[config.mk]
export PLATFORM = asap7
export DESIGN_NAME = my_stream_buffer_flat
export DESIGN_NICKNAME = d
export VERILOG_FILES = /design/src/rtl/my_stream_buffer_if.sv /design/src/rtl/my_stream_buffer.sv /design/src/flat_wrapper.sv
export SDC_FILE = /design/constraint.sdc
export NUM_CORES = 1
export LEC_CHECK = 0
export ABC_AREA = 1
export BUFFER_PORTS_ARGS = -buffer_cell BUFx4_ASAP7_75t_R
export CAP_MARGIN = 20
export CORE_AREA = 1 1 6.3 6.5
export CORNER = TC
export CTS_BUF_LIST = BUFx16f_ASAP7_75t_R
export CTS_CLUSTER_SIZE = 14
export DETAILED_ROUTE_END_ITERATION = 10
export DIE_AREA = 0 0 7.3 7.5
export GPL_TIMING_DRIVEN = 1
export PLACE_DENSITY = 0.68
export SYNTH_ARGS = -nofsm -noshare
export SYNTH_HDL_FRONTEND = slang
export SYNTH_SLANG_ARGS = --single-unit
[constraint.sdc]
# times in ps, capacitances in fF
create_clock -name clk -period 410 [get_ports clk]
set_clock_uncertainty 10 [all_clocks]
set_input_delay 82 -clock clk [delete_from_list [all_inputs] [get_ports clk]]
set_output_delay 82 -clock clk [all_outputs]
set_load 1 [all_outputs]
[src/rtl/my_stream_buffer_if.sv]
// my_stream_buffer_if: valid/ready stream bundle with FIFO occupancy.
// master = producer/consumer side, slave = the buffer itself.
interface my_stream_buffer_if #(
   parameter int WIDTH = 1,
   parameter int LANES = 2,
   parameter int DEPTH = 4
);
   localparam int DW = LANES * WIDTH;
   localparam int CW = $clog2(DEPTH + 1);

   logic          in_valid;
   logic          in_ready;
   logic [DW-1:0] in_data;
   logic          out_valid;
   logic          out_ready;
   logic [DW-1:0] out_data;
   logic [CW-1:0] count;

   modport master (
      output in_valid, in_data, out_ready,
      input  in_ready, out_valid, out_data, count
   );

   modport slave (
      input  in_valid, in_data, out_ready,
      output in_ready, out_valid, out_data, count
   );
endinterface

[src/rtl/my_stream_buffer.sv]
// my_stream_buffer: LANES x WIDTH valid/ready FIFO of DEPTH entries.
// Optional MY_STREAM_BUFFER_BYPASS_EN: zero-latency pass-through when empty.
module my_stream_buffer #(
   parameter int WIDTH = 1,
   parameter int LANES = 2,
   parameter int DEPTH = 4
) (
   input  logic               clk,
   input  logic               reset_n,
   my_stream_buffer_if.slave  bus
);
   localparam int DW = LANES * WIDTH;
   localparam int CW = $clog2(DEPTH + 1);
   localparam int PW = $clog2(DEPTH);
   localparam logic [CW-1:0] L_FULL = CW'(DEPTH);
   localparam logic [PW-1:0] L_LAST = PW'(DEPTH - 1);

   logic [DW-1:0] r_mem [DEPTH];
   logic [PW-1:0] r_wr_ptr;
   logic [PW-1:0] r_rd_ptr;
   logic [CW-1:0] r_count;

   logic          w_empty;
   logic          w_in_ready;
   logic          w_out_valid;
   logic [DW-1:0] w_out_data;
   logic          w_thru;
   logic          w_push;
   logic          w_pop;
   logic          w_wr;
   logic          w_rd;

   function automatic logic [PW-1:0] f_inc(input logic [PW-1:0] p);
      return (p == L_LAST) ? '0 : p + 1'b1;
   endfunction

   assign w_empty    = (r_count == '0);
   assign w_in_ready = (r_count < L_FULL);

`ifdef MY_STREAM_BUFFER_BYPASS_EN
   logic w_byp;
   // reset masks the bypass so outputs stay idle while reset is held
   assign w_byp       = reset_n && w_empty;
   assign w_out_valid = w_byp ? bus.in_valid : !w_empty;
   assign w_out_data  = w_byp ? bus.in_data : r_mem[r_rd_ptr];
   assign w_thru      = w_byp && bus.in_valid && bus.out_ready;
`else
   assign w_out_valid = !w_empty;
   assign w_out_data  = r_mem[r_rd_ptr];
   assign w_thru      = 1'b0;
`endif

   assign w_push = bus.in_valid && w_in_ready;
   assign w_pop  = w_out_valid && bus.out_ready;
   assign w_wr   = w_push && !w_thru;
   assign w_rd   = w_pop && !w_thru;

   assign bus.in_ready  = w_in_ready;
   assign bus.out_valid = w_out_valid;
   assign bus.out_data  = w_out_data;
   assign bus.count     = r_count;

   // pointer and occupancy bookkeeping
   always_ff @(posedge clk) begin
      if (!reset_n) begin
         r_wr_ptr <= '0;
         r_rd_ptr <= '0;
         r_count  <= '0;
      end else begin
         if (w_wr) r_wr_ptr <= f_inc(r_wr_ptr);
         if (w_rd) r_rd_ptr <= f_inc(r_rd_ptr);
         unique case ({w_wr, w_rd})
            2'b10:   r_count <= r_count + 1'b1;
            2'b01:   r_count <= r_count - 1'b1;
            default: r_count <= r_count;
         endcase
      end
   end

   // storage; cleared on reset so out_data is never X when idle
   always_ff @(posedge clk) begin
      if (!reset_n) begin
         for (int i = 0; i < DEPTH; i++) r_mem[i] <= '0;
      end else if (w_wr) begin
         r_mem[r_wr_ptr] <= bus.in_data;
      end
   end
endmodule
[src/flat_wrapper.sv]
// flat-port wrapper written by rule: the top's interface ports become plain ports
module my_stream_buffer_flat 
#(
   parameter int WIDTH = 1,
   parameter int LANES = 2,
   parameter int DEPTH = 4
)
  (clk, reset_n, bus_in_valid, bus_in_data, bus_out_ready, bus_in_ready, bus_out_valid, bus_out_data, bus_count);
  my_stream_buffer_if #(.WIDTH(WIDTH), .LANES(LANES), .DEPTH(DEPTH)) bus_i ();
  input  logic clk;
  input  logic reset_n;
  input wire logic [$bits(bus_i.in_valid)-1:0] bus_in_valid;
  input wire logic [$bits(bus_i.in_data)-1:0] bus_in_data;
  input wire logic [$bits(bus_i.out_ready)-1:0] bus_out_ready;
  output wire logic [$bits(bus_i.in_ready)-1:0] bus_in_ready;
  output wire logic [$bits(bus_i.out_valid)-1:0] bus_out_valid;
  output wire logic [$bits(bus_i.out_data)-1:0] bus_out_data;
  output wire logic [$bits(bus_i.count)-1:0] bus_count;
  assign bus_i.in_valid = bus_in_valid;
  assign bus_i.in_data = bus_in_data;
  assign bus_i.out_ready = bus_out_ready;
  assign bus_in_ready = bus_i.in_ready;
  assign bus_out_valid = bus_i.out_valid;
  assign bus_out_data = bus_i.out_data;
  assign bus_count = bus_i.count;
  my_stream_buffer #(.WIDTH(WIDTH), .LANES(LANES), .DEPTH(DEPTH)) u_core (.clk(clk), .reset_n(reset_n), .bus(bus_i));
endmodule
==> impl_metrics.ini, run 1 <==
[outcome]
status = completed

[sta]
hold_viol_final = 0
max_freq_mhz = 3340
rsz0062_at_grt = no
slew_headroom_pct = 75.2
slew_violations = 0
fin_crit_sh_pct = 73.1
setup_viol = 0
whs_ps = 41.0
period_needed_ps = 300
max_slew.worst_pin.slew_ps = 79.3
tns_ps = 0

[clock_tree]
cts_tree = done
cts_max_level = 1
postCtsHoldBufs = 0
cts_inserted_buffers = 3
cts_setup_buffers = 0
cts_sinks = 17
clk_pin_slew_ps = 9
clock_latency_ps = 35
cts-root-buf = BUFx16f
cts_resized = 0
clock_path_buffers = 2

[detailed_routing]
m2_length_microns = 74
wl_m4_microns = 12
wl_per_cell_microns = 1.20
wl_m3_microns = 89
post-route-drc-count = 0
drtPass1Iterations = 2
dr.first_iter.drc_count = 26
drt-total-wl_microns = 185
via_count = 805
antenna_left = 0
viasPerCell = 5.23

[setup_path]
crit_top_cell = AO21x1
end_kind = primary output
crit_path_max_incr_delay_ps = 63
arrival_ps = 208
slowest_stage = DFFHQNx1
criticalPathCategory = flop to primary output
cp_data_required_time_ps = 318
start_kind = flop
crit_chain = INVx1 -> AO21x1 -> AO21x1 -> NAND2x1 -> BUFx4
worstPathMaxFanout = 5

[grt]
grt_pass1_wl_microns = 328
track_usage_pct = 4.77
grt-ovfl-total = 0
grt_pass1_vias = 819
grt_max_degree = 10

[placement]
place.gp.congestion = 0.488
dpl.hpwl_microns = 156
port_buffers = 12
placed_cells = 150

[logic_synthesis]
syn_nets = 106
yosysWarnings = 1
syn_inst = 100
yosysSeqAreaShare_pct = 38.3
synth_area_sq_um = 12.9
synth_cell_types = 19
synth-seq-cells = 17
syn_area_per_cell_sq_um = 0.129

[pwr]
p_leak_nw = 13.7
switching_share_pct = 25.3
power_frac_seq_pct = 37.3
finalPower_w = 0.000164
intPower_w = 0.000123
powerDensity_nw_per_um2 = 10200
clkPwrFrac_pct = 43.0
p_switching_w = 0.0000416
irDropWorstVdd_uv = 5270
comb_power_share_pct = 19.7

[floorplanning]
dieHeight_microns = 7.50
dieArea_sq_um = 54.8
core_sq_um = 28.3
io_pins = 13
die_x_microns = 7.30
initial_core_util_pct = 45.7
rows = 20

[layout]
drive_above_1_share_pct = 21.9
fin_cells = 154
nets = 121
final_core_util_pct = 56.7
areaGrowthSynthToFinish_pct = 24.0
diodes = 0

[min_path]
min_path_type = flop to flop

[run]
cap_violations = 0
worst max-delay path: cells and delay by family, from the launching register on:
family	cells	cell delay [ps]
flops	1	63
compound gates	2	50
buf+inv	2	48
simple gates	1	10
per-stage QoR:
| stage | setup slack, ps | cell area, sq um |
|---|---|---|
| 3_5_place_dp | 143 | 15.0 |
| 4_1_cts | 109 | 16.0 |
| 6_report | 110 | 16.0 |
| 3_3_place_gp | 146 | 15.0 |
| 2_1_floorplan | 170 | 12.9 |
| 5_1_grt | 101 | 16.0 |
cells in the final DEF (no fill, tap or decap), drive strengths merged:
cell	count
AOI21	4
AND2	3
NOR2	9
AND4	2
XNOR2	1
AND3	3
NAND2	12
OA21	2
NOR3	1
AOI211	2
AO21	14
BUF	15
INV	16
OAI21	8
DFFHQN	17
NAND3	5
cell usage after synthesis (all sizes together):
cell | n | area, sq um
INV | 15 | 0.700
NOR2 | 9 | 0.787
AND2 | 3 | 0.262
NAND3 | 5 | 0.802
AOI211 | 2 | 0.350
AND4 | 2 | 0.204
XNOR2 | 1 | 0.160
NOR3 | 1 | 0.160
AND3 | 3 | 0.262
DFFHQN | 17 | 4.96
AO21 | 14 | 1.22
AOI21 | 4 | 0.467
NAND2 | 12 | 1.17
BUF | 2 | 0.292
OAI21 | 8 | 0.933
OA21 | 2 | 0.204
worst paths after layout:
kind              slack, ps  depth (start not counted)                  to           startpoint
setup / recovery        110                          5     bus_out_data[0]                 flop
hold / removal           41                          1  u_core.r_mem[3][1]   u_core.r_mem[3][1]
setup reg to reg        163                          5  u_core.r_mem[2][1]  u_core.bus.count[2]
hold reg to reg          41                          1  u_core.r_mem[3][1]   u_core.r_mem[3][1]
cells by family (layout without fill, tap and decap cells):
logic type | Yosys count | in the layout | synth area share (%)
and+or+nand+nor | 35 | 35 | 28.2
AOI/OAI and AO/OA | 30 | 30 | 24.6
DFF | 17 | 17 | 38.3
buffers and inverters | 17 | 31 | 7.67
xor gates and xnor gates | 1 | 1 | 1.24
power by group through the flow:
stage | clock network, W | logic (W) | registers [W]
after global routing | 0.0000730 | 0.0000343 | 0.0000615
after CTS | 0.0000711 | 0.0000328 | 0.0000613
after detailed placement | 0 | 0.0000326 | 0.0000623
after floorplan | 0 | 0.0000280 | 0.0000598
final | 0.0000706 | 0.0000324 | 0.0000612
after global placement | 0 | 0.0000323 | 0.0000622
metal layers:
| layer | vias to the layer above | GRT usage (%) | share of wire [%] |
|---|---|---|---|
| M1 | 355 | - | - |
| M2 | 423 | 9.42 | 40 |
| M3 | 21 | 9.10 | 48 |
| M4 | 6 | 2.06 | 6.5 |
| M5 | 0 | 2.97 | 4.9 |
| M6 | 0 | 0 | 0 |
| M7 | - | 0 | 0 |
layout make-up:
class	count	area [sq um]
fill	144	12.2
timing repair buffer	12	1.22
clock buffer	3	0.962
sequential	17	4.96
inverter	15	0.700
multi-input combinational	66	6.98
tap	40	1.17
clock inverter	1	0.0437
Power figures use the tool's default switching activity.
==> inputs of run 2 (changes only) <==
--- a/config.mk
+++ b/config.mk
@@ -5,15 +5,15 @@
 export SDC_FILE = /design/constraint.sdc
 export NUM_CORES = 1
 export LEC_CHECK = 0
-export ABC_AREA = 1
+export ABC_AREA = 0
 export BUFFER_PORTS_ARGS = -buffer_cell BUFx4_ASAP7_75t_R
 export CAP_MARGIN = 20
-export CORE_AREA = 1 1 6.3 6.5
+export CORE_AREA = 1 1 6.1 6.3
 export CORNER = TC
 export CTS_BUF_LIST = BUFx16f_ASAP7_75t_R
 export CTS_CLUSTER_SIZE = 14
 export DETAILED_ROUTE_END_ITERATION = 10
-export DIE_AREA = 0 0 7.3 7.5
+export DIE_AREA = 0 0 7.1 7.3
 export GPL_TIMING_DRIVEN = 1
 export PLACE_DENSITY = 0.68
 export SYNTH_ARGS = -nofsm -noshare
==> constraint.sdc (replaced) <==
# times in ps, capacitances in fF
create_clock -name clk -period 295 [get_ports clk]
set_clock_uncertainty 10 [all_clocks]
set_input_delay 59 -clock clk [delete_from_list [all_inputs] [get_ports clk]]
set_output_delay 59 -clock clk [all_outputs]
set_load 1 [all_outputs]
==> impl_metrics.ini, run 2 <==
[logic_synthesis]
yosysSeqAreaShare_pct = 42.1
yosysWarnings = 1
yosysMostFrequentCell = DFFHQNx1
synth_cell_types = 18
syn_inst = 88
yosys-top-cells-count = DFFHQNx1 (17), NAND2x1 (11), OA211x2 (11)
synth_area_sq_um = 11.8
netlist_top_cells_area = DFFHQNx1 (42%), OA211x2 (11%), NAND2x1 (8.2%)
syn_nets = 94
yosysTopAreaCell = DFFHQNx1
synthFlopType = DFFHQNx1
ys_async_sr_fraction_pct = 0
synth-seq-cells = 17
synth_top_area_share_pct = 42.1
syn_area_per_cell_sq_um = 0.134

[sta]
slew_headroom_pct = 72.2
max_slew.worst_pin.slew_ps = 88.8
max_freq_mhz = 3530
fin_crit_sh_pct = 96.1
rsz0062_at_grt = no
tns_ps = 0
hold_viol_final = 0
setup_viol = 0
period_needed_ps = 284
slew_violations = 0

[layout]
diodes = 0
areaGrowthSynthToFinish_pct = 25.9
nets = 108
final_common_cell = DFFHQNx1
nFillCells = 136
final_cell_mix = DFFHQNx1 (17), BUFx4 (12), INVx1 (11), NAND2x1 (11), OA211x2 (11)
drive_above_1_share_pct = 42.6

[clock_tree]
cts_resized = 0
clock_path_buffers = 2
cts-root-buf = BUFx16f
cts_setup_buffers = 0
cts_inserted_buffers = 3
cts_max_level = 1
clock_latency_ps = 36
cts_tree = done
postCtsHoldBufs = 0
clk_pin_slew_ps = 9
cts_sinks = 17

[detailed_routing]
antenna_left = 0
wl_m4_microns = 12
post-route-drc-count = 0
via_count = 764
m2_length_microns = 67
wl_m3_microns = 91
viasPerCell = 5.50
drtPass1Iterations = 2
dr.first_iter.drc_count = 28
routed.top_layer = M5
wl_per_cell_microns = 1.29
drt-total-wl_microns = 180

[setup_path]
slowest_stage = DFFHQNx1
cp.buffers_inverters = 1
worstPathMaxFanout = 8
r2r_cells = 4
cp_data_required_time_ps = 226
end_kind = primary output
criticalPathCategory = flop to primary output
arrival_ps = 215
rrSetupSlack_ps = 60
start_kind = flop
crit_chain = NAND2x1 -> OA211x2 -> AO21x1 -> BUFx4
cp_num_cells = 4
crit_path_max_incr_delay_ps = 78
critPathTopFamily = flip-flops

[floorplanning]
rows = 19
dieHeight_microns = 7.30
io_pins = 13
dieArea_sq_um = 51.8
die_x_microns = 7.10
initial_core_util_pct = 45.7
core_sq_um = 25.8

[grt]
grt_pass1_vias = 749
grt_pass1_wl_microns = 306
grt-ovfl-total = 0
track_usage_pct = 4.85
grt_max_degree = 17

[min_path]
min_path_type = input port to flop
holdPathStages = 2

[placement]
place.gp.congestion = 0.461
dpl.hpwl_microns = 138
port_buffers = 12

[pwr]
powerDensity_nw_per_um2 = 15300
p_leak_nw = 13.9
irDropWorstVdd_uv = 6740
finalPower_w = 0.000226

[run]
cap_violations = 0

[outcome]
status = completed
## run 2: layer usage
layer | global-route usage (%) | vias up
M1 | - | 319
M2 | 9.01 | 393
M3 | 9.70 | 38
M4 | 2.19 | 14
M5 | 2.99 | 0
M6 | 0 | 0
M7 | 0 | -
## run 2: path summary, 6_finish.rpt
| path | startpoint | to |
|---|---|---|
| min | reset_n | u_core.r_wr_ptr[1] |
| max reg2reg | u_core.bus.count[2] | u_core.bus.count[0] |
| max | flop | bus_out_data[0] |
| min reg2reg | u_core.r_wr_ptr[0] | u_core.r_wr_ptr[1] |
## run 2: cell type report
type | instances | area [sq um] | share of cell area (%)
Multi-Input combinational cell | 57 | 6.02 | 40.6
Sequential cell | 17 | 4.96 | 33.5
Timing Repair Buffer | 12 | 1.22 | 8.27
Tap cell | 38 | 1.11 | 7.48
Clock buffer | 3 | 0.962 | 6.50
Inverter | 11 | 0.496 | 3.35
Clock inverter | 1 | 0.0437 | 0.295
## run 2: metrics by stage
stage          area, sq um  setup slack (ps)  hold WS (ps)  instances  utilization (%)
2_1_floorplan         11.8              82.1          65.6         88                -
3_3_place_gp          13.8              55.0          68.9        135             53.6
3_5_place_dp          13.8              50.1          70.0        135             53.6
4_1_cts               14.8              10.6          51.6        139             57.5
5_1_grt               14.8              4.96          53.3        139             57.5
6_report              14.8              11.5          52.3        139             57.5
## run 2: logic make-up after synthesis
kind of cell,after synthesis,share of synthesized area [%]
AOI/OAI and AO/OA,25,22.7
and+or+nand+nor,28,23.0
DFF,17,42.1
xor gates and xnor gates,4,5.45
buffers and inverters,14,6.69
## run 2: power breakdown
| group | switching (W) | internal [W] | leakage [nW] |
|---|---|---|---|
| combinational | 0.0000159 | 0.0000266 | 8.51 |
| clock | 0.0000268 | 0.0000709 | 1.56 |
| sequential | 0.00000680 | 0.0000790 | 3.78 |
| total | 0.0000495 | 0.000177 | 13.9 |
==> inputs of run 3 (changes only) <==
==> constraint.sdc (replaced) <==
# times in ps, capacitances in fF
create_clock -name clk -period 320 [get_ports clk]
set_clock_uncertainty 10 [all_clocks]
set_input_delay 64 -clock clk [delete_from_list [all_inputs] [get_ports clk]]
set_output_delay 64 -clock clk [all_outputs]
set_load 1 [all_outputs]
==> impl_metrics.ini, run 3 (synthesis results as in run 2) <==
[outcome]
status = completed

[detailed_routing]
via_count = 768
drtPass1Iterations = 2
viasPerCell = 5.53
wl_per_cell_microns = 1.27
m2_length_microns = 68
drt-total-wl_microns = 176
wl_m4_microns = 15
wl_m3_microns = 85
antenna_left = 0
dr.first_iter.drc_count = 29
post-route-drc-count = 0

[pwr]
irDropWorstVdd_uv = 6080
powerDensity_nw_per_um2 = 14200
comb_power_share_pct = 18.7
intPower_w = 0.000163
finalPower_w = 0.000210
clkPwrFrac_pct = 43.6
power_frac_seq_pct = 37.7
switching_share_pct = 22.3
p_switching_w = 0.0000468
p_leak_nw = 13.9

[sta]
max_slew.worst_pin.slew_ps = 90.3
whs_ps = 58.2
fin_crit_sh_pct = 89.9
setup_viol = 0
rsz0062_at_grt = no
slew_violations = 0
tns_ps = 0
period_needed_ps = 288
slew_headroom_pct = 71.8
hold_viol_final = 0
max_freq_mhz = 3480

[placement]
placed_area_sq_um = 13.8
port_buffers = 12
dpl.hpwl_microns = 136
place.gp.congestion = 0.461
placed_cells = 135

[layout]
drive_above_1_share_pct = 43.6
areaGrowthSynthToFinish_pct = 26.0
diodes = 0
nets = 108
final_cell_mix = DFFHQNx1 (17), BUFx4 (12), NAND2x1 (11), OA211x2 (11), INVx1 (10)
final_common_cell = DFFHQNx1
fin_cells = 139
final_area_sq_um = 14.8

[clock_tree]
cts-root-buf = BUFx16f
cts_setup_buffers = 0
cts_max_level = 1
cts_inserted_buffers = 3
cts_tree = done
cts_sinks = 17
cts_resized = 0
postCtsHoldBufs = 0
clock_latency_ps = 36
clk_pin_slew_ps = 10
clock_path_buffers = 2

[setup_path]
timing.rr.end = u_core.bus.count[0]
rrSetupSlack_ps = 84
criticalPathCategory = flop to primary output
cp_data_required_time_ps = 246
rr_startpoint = u_core.bus.count[2]
worstPathMaxFanout = 8
start_kind = flop
end_kind = primary output
r2r_cells = 4
arrival_ps = 214

[floorplanning]
dieArea_sq_um = 51.8
core_sq_um = 25.8
dieHeight_microns = 7.30
initial_core_util_pct = 45.7
io_pins = 13
rows = 19
die_x_microns = 7.10

[min_path]
holdPathStages = 2
min-delay-start = reset_n
hold_path_end = u_core.r_wr_ptr[1]
min_path_type = input port to flop

[grt]
grt_pass1_vias = 754
grt_max_degree = 17
grt-ovfl-total = 0
grt_pass1_wl_microns = 306
track_usage_pct = 4.77

[run]
cap_violations = 0
-- run 3: changes by cell type in the layout (fill, tap and decap cells not counted) --
cell   delta
INVx2     +1
INVx1     -1
-- run 3: area by class of cell --
| cell class | count | area [sq um] |
|---|---|---|
| Clock inverter | 1 | 0.0583 |
| Tap cell | 38 | 1.11 |
| Clock buffer | 3 | 0.962 |
| Multi-Input combinational cell | 57 | 6.02 |
| Fill cell | 141 | 10.9 |
| Sequential cell | 17 | 4.96 |
| Timing Repair Buffer | 12 | 1.22 |
| Inverter | 11 | 0.496 |
-- run 3: per-stage QoR --
| step | utilization, % | setup slack (ps) |
|---|---|---|
| 2_1_floorplan | - | 102 |
| 3_3_place_gp | 53.6 | 75.1 |
| 3_5_place_dp | 53.6 | 71.5 |
| 4_1_cts | 57.6 | 32.0 |
| 5_1_grt | 57.6 | 26.5 |
| 6_report | 57.6 | 32.4 |
-- run 3: power by group through the flow --
stage	Clock, W	Combinational (W)	Sequential [W]
floorplan	0	0.0000293	0.0000793
global placement	0	0.0000391	0.0000803
detailed placement	0	0.0000394	0.0000805
CTS	0.0000926	0.0000395	0.0000791
global route	0.0000948	0.0000412	0.0000795
finish	0.0000915	0.0000393	0.0000791
-- run 3: worst max-delay path by stage --
stage / start / endpoint / slack [ps] / cells past startpoint
after floorplan: flop / bus_out_data[0] / 102 / 4
after global placement: flop / bus_out_data[0] / 75 / 4
after detailed placement: flop / bus_out_data[1] / 72 / 4
after CTS: flop / bus_out_data[1] / 32 / 4
after global routing: flop / bus_out_data[1] / 26 / 4
final: flop / bus_out_data[1] / 32 / 4
-- run 3: critical path, stage by stage (launching register included) --
cell,delay (ps)
DFFHQNx1,78
NAND2x1,14
OA211x2,37
AO21x1,22
BUFx4,26
-- run 3: layer usage --
layer | part of all wire [%] | up-vias | track usage [%]
M1 | - | 319 | -
M2 | 39 | 404 | 9.38
M3 | 48 | 33 | 9.32
M4 | 8.5 | 12 | 2.52
M5 | 3.4 | 0 | 2.22
M6 | 0 | 0 | 0
M7 | 0 | - | 0
